`config.mk`:
```
export PLATFORM = ihp-sg13g2
export DESIGN_NAME = noncon_responder
export DESIGN_NICKNAME = d
export VERILOG_FILES = /design/src/rtl/noncon_responder.sv
export SDC_FILE = /design/constraint.sdc
export NUM_CORES = 1
export LEC_CHECK = 0
export BUFFER_PORTS_ARGS = -buffer_cell sg13g2_buf_2
export CELL_PAD_IN_SITES_DETAIL_PLACEMENT = 0
export CELL_PAD_IN_SITES_GLOBAL_PLACEMENT = 1
export CORE_MARGIN = 20
export CORE_UTILIZATION = 46
export DETAILED_ROUTE_END_ITERATION = 12
export GPL_TIMING_DRIVEN = 0
export PLACE_DENSITY = 0.88
export SYNTH_ARGS = -nofsm -noshare
export SYNTH_HDL_FRONTEND = slang
export SYNTH_SLANG_ARGS = --single-unit
export TNS_END_PERCENT = 20
```
`constraint.sdc`:
```
create_clock -name clk -period 1.55 [get_ports clk]
set_clock_uncertainty 0.05 [all_clocks]
set_input_delay 0.155 -clock clk [delete_from_list [all_inputs] [get_ports clk]]
set_output_delay 0.155 -clock clk [all_outputs]
set_load 0.03 [all_outputs]
```
`src/rtl/noncon_responder.sv`:
```
`default_nettype none
// +----------------------------------------------------------------------------+
// | noncon_responder: accepts a request, emits n non-consecutive busy pulses,  |
// | then a one-cycle grant after d idle cycles. Optional SVA: NONCON_RESP_SVA_EN|
// | Revision: 1.0                                                              |
// +----------------------------------------------------------------------------+
module noncon_responder #(
  parameter int CFG_W = 4,
  parameter int CNT_W = 8
) (
  input  logic             clk,
  input  logic             rst_n,
  input  logic             req,
  input  logic [CFG_W-1:0] busy_pulses,
  input  logic [CFG_W-1:0] gnt_delay,
  output logic             busy,
  output logic             gnt,
  output logic             active,
  output logic [CNT_W-1:0] txn_cnt
);

  typedef enum logic [2:0] {
    IDLE = 3'd0,
    GAP  = 3'd1,
    HI   = 3'd2,
    WAIT = 3'd3,
    GNT  = 3'd4
  } state_t;

  state_t           r_state;
  state_t           w_state_nxt;
  logic [CFG_W-1:0] r_n;
  logic [CFG_W-1:0] r_d;
  logic [CFG_W-1:0] r_pulses;
  logic [CFG_W-1:0] r_waits;
  logic [CFG_W-1:0] w_n_nxt;
  logic [CFG_W-1:0] w_d_nxt;
  logic [CFG_W-1:0] w_pulses_nxt;
  logic [CFG_W-1:0] w_waits_nxt;

  always_comb begin
    w_state_nxt  = r_state;
    w_n_nxt      = r_n;
    w_d_nxt      = r_d;
    w_pulses_nxt = r_pulses;
    w_waits_nxt  = r_waits;
    case (r_state)
      IDLE: begin
        if (req) begin
          w_n_nxt      = busy_pulses;
          w_d_nxt      = gnt_delay;
          w_pulses_nxt = '0;
          w_waits_nxt  = '0;
          if (busy_pulses != '0)
            w_state_nxt = GAP;
          else if (gnt_delay != '0)
            w_state_nxt = WAIT;
          else
            w_state_nxt = GNT;
        end
      end
      GAP: w_state_nxt = HI;
      HI: begin
        // Counters run up toward the latched targets so late config edits cannot leak in.
        w_pulses_nxt = r_pulses + 1'b1;
        if (w_pulses_nxt != r_n)
          w_state_nxt = GAP;
        else if (r_d != '0)
          w_state_nxt = WAIT;
        else
          w_state_nxt = GNT;
      end
      WAIT: begin
        w_waits_nxt = r_waits + 1'b1;
        if (w_waits_nxt == r_d)
          w_state_nxt = GNT;
      end
      GNT:     w_state_nxt = IDLE;
      default: w_state_nxt = IDLE;
    endcase
  end

  always_ff @(posedge clk or negedge rst_n) begin
    if (!rst_n) begin
      r_state  <= IDLE;
      r_n      <= '0;
      r_d      <= '0;
      r_pulses <= '0;
      r_waits  <= '0;
      busy     <= 1'b0;
      gnt      <= 1'b0;
      active   <= 1'b0;
      txn_cnt  <= '0;
    end else begin
      r_state  <= w_state_nxt;
      r_n      <= w_n_nxt;
      r_d      <= w_d_nxt;
      r_pulses <= w_pulses_nxt;
      r_waits  <= w_waits_nxt;
      busy     <= (w_state_nxt == HI);
      gnt      <= (w_state_nxt == GNT);
      active   <= (w_state_nxt != IDLE);
      if (r_state == GNT)
        txn_cnt <= txn_cnt + 1'b1;
    end
  end

`ifdef NONCON_RESP_SVA_EN
  // Busy pulses seen since acceptance; must equal the latched n when gnt fires.
  logic [CFG_W-1:0] r_sva_busy_seen;

  always_ff @(posedge clk or negedge rst_n) begin
    if (!rst_n)
      r_sva_busy_seen <= '0;
    else if (r_state == IDLE && req)
      r_sva_busy_seen <= '0;
    else if (busy)
      r_sva_busy_seen <= r_sva_busy_seen + 1'b1;
  end

  a_pulses_before_gnt: assert property (@(posedge clk) disable iff (!rst_n)
    gnt |-> (r_sva_busy_seen == r_n));
  a_gnt_single: assert property (@(posedge clk) disable iff (!rst_n)
    gnt |=> !gnt);
  a_busy_noncons: assert property (@(posedge clk) disable iff (!rst_n)
    busy |=> !busy);
  a_busy_gnt_excl: assert property (@(posedge clk) disable iff (!rst_n)
    !(busy && gnt));
`endif

endmodule
`default_nettype wire

```
Yosys cells after proc, flatten, opt, wreduce, memory -nomap -nowiden
Cells that the tools add are included.
{ "word_totals": {"regBits": 30, "out_inout_bits": 11} }
{ "op_classes": {"eq_ne": 9, "mux": 10, "add_sub_neg": 3, "reduce_logical": 10} }
{ "ops": {"columns": ["op", "n"], "rows": [
  ["3-bit 2-to-1 mux", 6],
  ["4-bit case mux with 2 select lines", 2],
  ["3-bit case mux with 4 select lines", 1],
  ["4-bit nonzero test", 3],
  ["3-bit by 2-bit == test with 1-bit output, second input constant", 3],
  ["4-bit by 1-bit adder with 4-bit output, second input constant", 2],
  ["8-bit by 1-bit adder with 8-bit output, second input constant", 1],
  ["3-bit == test, second input constant", 2],
  ["2-bit AND reduction", 3],
  ["4-bit == test", 1],
  ["4-bit 2-to-1 mux", 1],
  ["4-bit != test", 1],
  ["2-bit nonzero test", 2],
  ["3-bit by 1-bit == test with 1-bit output, second input constant", 1],
  ["3-bit logical NOT", 1],
  ["3-bit nonzero test", 1],
  ["2-bit != test, second input constant", 1]
]} }

Logic depth before layout (Yosys ltp)
Gate-level depths: netlist (run 1).
{ "logic_depth": {"ltp_word": 6, "mapped_depth": 6, "ltp_nobuf": 5} }

Worst setup path before layout (run 1)
OpenSTA, ideal clock, no wires.
{ "synth_timing": {"path_type": "register -> register", "start": "register gnt (netlist name)", "end": "register txn_cnt[7]", "arrival_time_ns": 1.004, "period_less_slack_ns": 1.180, "setup_time_ns": 0.126, "stages_incl_launch_ff": 6, "slack_ns": 0.370, "path_cell_list": "dfrbpq_1 -> inv_4 -> nor4_2 -> and4_1 -> nand3_1 -> xnor2_1"} }
{ "synth_lines": {"columns": ["element", "line_no", "source"], "rows": [
  ["to (signal assigned)", "104", "txn_cnt <= txn_cnt + 1'b1;"],
  ["to (decl)", "19", "output logic [CNT_W-1:0] txn_cnt"]
]} }

==> flow_metrics.tcl, run 1 <==
set metrics [dict create \
    status "finished, final reports clean" \
    pre_cts_slack_ps 309.3 \
    grt_pass1_vias 1149 \
    worst-path-max-fanout 7 \
    cp.arrival_ps 1320 \
    worstMarginPinSlew_ps 285.0 \
    routed-via-count 1129 \
    fin_crit_sh_pct 82.55 \
    grt_max_degree 9 \
    start_kind "register" \
    io-pin-count 22 \
    synth_cell_types 27 \
    r2r_cells 5 \
    path_class "register to register" \
    synth-seq-cells 29 \
    placementRows 19 \
    clk-insertion-delay-late_ps 210 \
    drtIter0Drc 74 \
    nNetsFinal 194 \
    tns_ps 0 \
    antenna_found_initial 0 \
    clkSinkCount 29 \
    htreeDepth 3 \
    cp-endpoint "txn_cnt[7]" \
    crit_start "gnt" \
    hold_viol_final 0 \
    yosys_warnings 1 \
    drv_cap 0 \
    synth-compound-area-share_pct 8.369 \
    synth_comb_area_leader "simple AND/OR/NAND/NOR gates" \
    taps 0 \
    max-vdd-ir-drop_uv 7171 \
    drt_wl_total_microns 4314 \
    ant_nets 0 \
    via_per_inst 6.136 \
    crit_path_end_kind "register" \
    routabilityCongestion 0.5224 \
    r2r_setup_slack_ps 270 \
    synth.avg_cell_area_sq_um 18.36 \
    layout_setup_ws_ps 270.5 \
    hpwl_microns 3354 \
    drc_errors 0 \
    cpPeakStageDelay_ps 280 \
    slew_viol_final 0 \
    cts_post_setup_buffers_inserted 0 \
    rr_startpoint "gnt" \
    cts_tree "done" \
    synth-simple-area-share_pct 20.66 \
    layout.cells.non_filler 184 \
    cts_root_buffer "buf_4" \
    fill_cells 292 \
    syn_nets 155 \
    crit_required_ps 1590 \
    area_growth_pct 14.69 \
    slowest_stage "dfrbpq_1" \
    fin_crit_ps 1279 \
    cts_resized 0 \
    cts_made_buffers 9 \
    start_util_pct 48.84 \
    multi_input_area_sq_um 1134 \
    fp.dieW_microns 115.8 \
    final_util_pct 56.02 \
    hold_path_class "input port to register" \
    die_h_microns 115.8 \
    rr_endpoint "txn_cnt[7]" \
    core_area_sq_um 5412 \
    cellLeakagePower_uw 0.1643 \
    grt_setup_unrepaired "false" \
    slew_headroom_pct 88.63 \
    seqCellArea_sq_um 1421 \
    hold_buffers 0 \
    grt_pass1_wl_microns 7020 \
    path_cells "inv_4 > nor4_2 > and4_1 > nand3_1 > xnor2_1" \
    clk_pin_slew_ps 40 \
    dp_cells 172 \
    synthMuxAreaShare_pct 6.177 \
    num_antenna_cells 0 \
    numPortBuffers 21 \
    pwr_density_cell_nw_per_um2 875.4 \
    drive_gt1_share_pct 19.02 \
    wl_per_cell_microns 23.45 \
    die-area_sq_um 13410 \
    fmax_mhz 781.6 \
    clock_path_buffers 2 \
    synthCells 144 \
    globalRouteTotalUtil_pct 4.806 \
    ys_seq_area_share_pct 53.74 \
    drv_fanout 0 \
    drtPass1Iterations 4 \
    setup_viol 0 \
    overflow 0 \
    synth.cell_area_sq_um 2644 \
    synth-xor-area-share_pct 7.687 \
]
==> final cells by class <==
cell class	count	area share, %
flip-flops and latches	29	46.86
multi-input cells	102	37.40
repair buffers	28	7.959
clock buffers	9	4.309
inverters	9	1.795
plain buffers	4	1.137
clock inverters	3	0.5386
==> synthesized netlist by cell type <==
cell      number  area, sq um
nor2b_1        4        36.29
and4_1         1        14.52
nand3b_1       2        25.40
a21oi_1        2        18.14
nor2_1         6        43.55
buf_2          3        27.22
a21o_1         4        50.80
buf_1          1        7.258
nand2b_1       3        27.22
nand2_1       10        72.58
or2_1          1        9.072
nor4_2         1        21.77
xnor2_1        9        130.6
a22oi_1        3        32.55
mux2_1         9        163.3
o21ai_1       10        90.72
nand3_1        9        81.65
xor2_1         5        72.58
inv_4          1        10.89
nor3_1         6        54.43
nand4_1        3        32.66
nor4_1         7        76.20
a221oi_1       2        29.03
and2_1         4        36.29
dfrbpq_1      29         1421
inv_1          8        43.55
or4_1          1        14.52
==> report_power, final <==
group	total (uW)	switching (uW)	internal [uW]
registers	1530	151	1380
logic	730	388	342
clock network	397	179	217
==> kinds of logic after synthesis <==
logic type | count (synthesis)
muxes | 9
DFF | 29
AOI/OAI and AO/OA | 21
xor gates and xnor gates | 14
and+or+nand+nor | 58
buffers and inverters | 13
==> per-stage QoR <==
step                cell area [sq um]  total power (uW)  hold WS [ps]
floorplan                        2644              2066         202.0
global placement                 2834              2216         220.5
detailed placement               2885              2267         223.8
CTS                              3032              2669         77.87
global route                     3032              2812         62.58
finish                           3032              2654         88.37
==> metal layers <==
layer,wire (microns),track usage (%),vias up
Metal5,0,0,-
Metal4,89,0,0
Metal3,1964,7.791,16
Metal2,2260,11.94,500
Metal1,-,-,613
==> layout by cell type, fill, tap and decap left out <==
cell type and instances:
buf_1 8, dfrbpq_1 29, mux2_1 9, nor2b_1 4, xor2_1 5, and4_1 1, buf_2 24, or2_1 1
nand3b_1 2, nand4_1 3, nor4_2 1, o21ai_1 10, nand2b_1 3, buf_4 9, nor3_1 6, or4_1 1
nand2_1 10, nor2_1 6, xnor2_1 9, nor4_1 7, inv_1 11, a221oi_1 2, a21o_1 4, inv_4 1
nand3_1 9, a22oi_1 3, a21oi_1 2, and2_1 4
==> how the worst min path moves through the flow <==
stage | startpoint | endpoint | slack [ps] | cells after the start
after CTS | busy_pulses[3] | r_n[3] | 80 | 2
final | busy_pulses[3] | r_n[3] | 90 | 2
after floorplan | rst_n | active | 200 | 0
after global placement | txn_cnt[7] | txn_cnt[7] | 220 | 1
after global routing | busy_pulses[3] | r_n[3] | 60 | 2
after detailed placement | txn_cnt[7] | txn_cnt[7] | 220 | 1
==> registers in the layout, indices dropped and copies added, names as in the netlist <==
register  count
r_pulses      4
r_state       2
txn_cnt       8
gnt           1
r_d           4
r_n           4
active        1
busy          1
r_waits       4
==> critical path: cells and delay by family, from the launching register on <==
kind          cells  cell delay [ps]
simple gates      3              670
flops             1              280
xor+xnor          1              110
buf+inv           1               50
No activity file was read; power rests on OpenSTA's default activity.
==> run 2, diff against run 1 <==
--- a/config.mk
+++ b/config.mk
@@ -5,14 +5,15 @@
 export SDC_FILE = /design/constraint.sdc
 export NUM_CORES = 1
 export LEC_CHECK = 0
+export ABC_AREA = 1
 export BUFFER_PORTS_ARGS = -buffer_cell sg13g2_buf_2
 export CELL_PAD_IN_SITES_DETAIL_PLACEMENT = 0
 export CELL_PAD_IN_SITES_GLOBAL_PLACEMENT = 1
 export CORE_MARGIN = 20
-export CORE_UTILIZATION = 46
+export CORE_UTILIZATION = 40
 export DETAILED_ROUTE_END_ITERATION = 12
 export GPL_TIMING_DRIVEN = 0
-export PLACE_DENSITY = 0.88
+export PLACE_DENSITY = 0.84
 export SYNTH_ARGS = -nofsm -noshare
 export SYNTH_HDL_FRONTEND = slang
 export SYNTH_SLANG_ARGS = --single-unit
==> constraint.sdc (replaced) <==
create_clock -name clk -period 1 [get_ports clk]
set_clock_uncertainty 0.05 [all_clocks]
set_input_delay 0.1 -clock clk [delete_from_list [all_inputs] [get_ports clk]]
set_output_delay 0.1 -clock clk [all_outputs]
set_load 0.03 [all_outputs]
==> run 2 against run 1 <==
The run now ends with setup timing unresolved. Critical path type unchanged. Critical path depth increased by 5. Area after synthesis shrank 0.14%. Largest cell class unchanged. First-iteration DRC count is 15% lower. Highest routed layer unchanged. Routed wire length is 14% higher. Sequential power increased by 51%. Combinational power grew 97%. Cell count is 35% higher. Largest power group unchanged. Maximum frequency rose by 15%. Clock power rose by 54%.
==> flow_metrics.tcl, run 2 <==
set metrics [dict create \
    status "finished with violations" \
    violations "setup timing" \
    regMostFlops "txn_cnt" \
    area_growth_pct 33.47 \
    max-vdd-ir-drop_uv 13620 \
    hpwl_microns 3379 \
    layout.cells.non_filler 248 \
    cts_made_buffers 9 \
    grt_setup_unrepaired "true" \
    htreeDepth 3 \
    start_util_pct 43.30 \
    ant_nets 0 \
    worst-path-max-fanout 4 \
    fp.dieW_microns 121.2 \
    yosys.area.top_type "dfrbpq_1" \
    synthCells 173 \
    ys_seq_area_share_pct 53.81 \
    taps 0 \
    fin_crit_ps 1115 \
    layout_setup_ws_ps -114.9 \
    grt_pass1_vias 1255 \
    start_kind "register" \
    worstMarginPinSlew_ps 333.1 \
    cpPeakStageDelay_ps 200 \
    slowest_stage "dfrbpq_2" \
    pre_cts_slack_ps -232.6 \
    yosys_warnings 1 \
    yosys.area.top_type_share_pct 53.81 \
    routabilityCongestion 0.5161 \
    dominantRegCellSynth "dfrbpq_1" \
    antenna_found_initial 0 \
    grt_max_degree 9 \
    pwr-share-comb_pct 33.0 \
    slew_headroom_pct 86.72 \
    drive_gt1_share_pct 34.68 \
    wl_per_cell_microns 19.84 \
    core_area_sq_um 6096 \
    drt_wl_total_microns 4920 \
    power_switching_share_pct 28.96 \
    crit_required_ps 1050 \
    synth.cell_area_sq_um 2640 \
    synth_common_cells "nand2_1 (37), dfrbpq_1 (29), inv_1 (22)" \
    cp.arrival_ps 1160 \
    globalRouteTotalUtil_pct 4.855 \
    numPortBuffers 21 \
    slew_viol_final 0 \
    synth-seq-cells 29 \
    clock_path_buffers 2 \
    cts_root_buffer "buf_4" \
    drv_fanout 0 \
    die-area_sq_um 14700 \
    crit_path_end_kind "register" \
    drtPass1Iterations 4 \
    clkSinkCount 29 \
    path_class "register to register" \
    clk-insertion-delay-late_ps 220 \
    hold_viol_final 0 \
    largest_reg_flops 8 \
    fmax_mhz 897.0 \
    clk_pin_slew_ps 40 \
    p_clk_share_pct 14.0 \
    io-pin-count 22 \
    drtIter0Drc 63 \
    drc_errors 0 \
    internal_power_uw 3092 \
    layout_common_cells "buf_1 (32), buf_2 (26), inv_1 (23), nand2_1 (21), dfrbpq_1 (21)" \
    routed-via-count 1286 \
    yosysMostFrequentCell "nand2_1" \
    final_common_cell "buf_1" \
    fin_crit_sh_pct 111.5 \
    p_sw_uw 1261 \
    crit_top_cell "nor2_2" \
    synth_cell_types 20 \
    num_antenna_cells 0 \
    hold_path_class "input port to register" \
    setup_viol 8 \
    synthTopCellsByArea "dfrbpq_1 (54%), nand2_1 (10%), nand3_1 (5.8%), nor2_1 (5.2%), inv_1 (4.5%)" \
    cellLeakagePower_uw 0.1790 \
    syn_nets 184 \
    die_h_microns 121.2 \
    cts_tree "done" \
    synth.avg_cell_area_sq_um 15.26 \
    final_util_pct 57.80 \
    overflow 0 \
    pwr_density_cell_nw_per_um2 1235 \
    nNetsFinal 258 \
    via_per_inst 5.185 \
    grt_pass1_wl_microns 7660 \
    path_cells "buf_1 > nand4_1 > nand2_2 > nand2_1 > nand2_1 > nand2_2 > nor2_2 > nor2_2 > nor2_2 > nand3_1" \
    total_power_uw 4353 \
    drv_cap 0 \
    power.share.sequential_pct 53.0 \
    dp_cells 200 \
    placementRows 20 \
]
run 2: cell type report:
cell class              count  area [sq um]
multi-input cells         118          1179
plain buffers               2         38.10
inverters                  24         145.2
flip-flops and latches     29          1435
clock buffers               9         130.6
repair buffers             63         578.8
fillers                   348          2573
clock inverters             3         16.33
run 2: repair_timing:
item,4_1_cts,5_1_grt
setup buffers,20,17
endpoints found under the setup margin,16,21
resized for setup,30,23
endpoints found under the hold margin,0,4
pin swaps,22,22
hold buffers,0,4
run 2: power by group through the flow:
stage	logic, uW	registers [uW]	clock network [uW]
floorplan	733	2310	0
global placement	983	2290	0
detailed placement	1020	2300	0
CTS	1210	2300	624
global route	1600	2340	667
finish	1440	2310	611
run 2: logic make-up after synthesis:
| family | synth area share (%) |
|---|---|
| AND/OR/NAND/NOR | 28.45 |
| flip-flops | 53.81 |
| buffers and inverters | 5.911 |
| AO/OA/AOI/OAI | 5.498 |
| XOR/XNOR | 4.948 |
| multiplexers | 1.375 |
run 2: worst paths after layout:
kind                           startpoint     endpoint  slack [ps]  depth (start not counted)
min in group asynchronous           rst_n   r_waits[1]         130                          2
setup reg to reg              r_pulses[1]       active        -110                         10
hold / removal             busy_pulses[1]       r_n[1]          10                          3
hold reg to reg                txn_cnt[7]   txn_cnt[7]         230                          1
setup / recovery              r_pulses[1]       active        -110                         10
max in group asynchronous           rst_n  r_pulses[2]         300                          4
run 2: per-stage QoR:
step / TNS (ps) / hold slack [ps] / instance area, sq um
finish: -487.9 / 9.966 / 3524
global route: -1552 / 3.353 / 3524
CTS: -426.7 / 10.28 / 3260
global placement: -1325 / 220.9 / 2832
floorplan: -273.7 / 147.0 / 2642
detailed placement: -2103 / 226.4 / 2876
run 2: critical path, delay by kind of cell (launching register included):
kind,cells,cell delay (ps)
buffers and inverters,1,80
AND/OR/NAND/NOR,9,670
flip-flops,1,200
run 2: per-layer routing:
| metal | vias to the layer above | track usage, % | routed length (microns) |
|---|---|---|---|
| Metal5 | - | 0 | 0 |
| Metal4 | 0 | 0 | 29 |
| Metal3 | 8 | 7.403 | 2132 |
| Metal2 | 552 | 12.67 | 2758 |
| Metal1 | 726 | - | - |
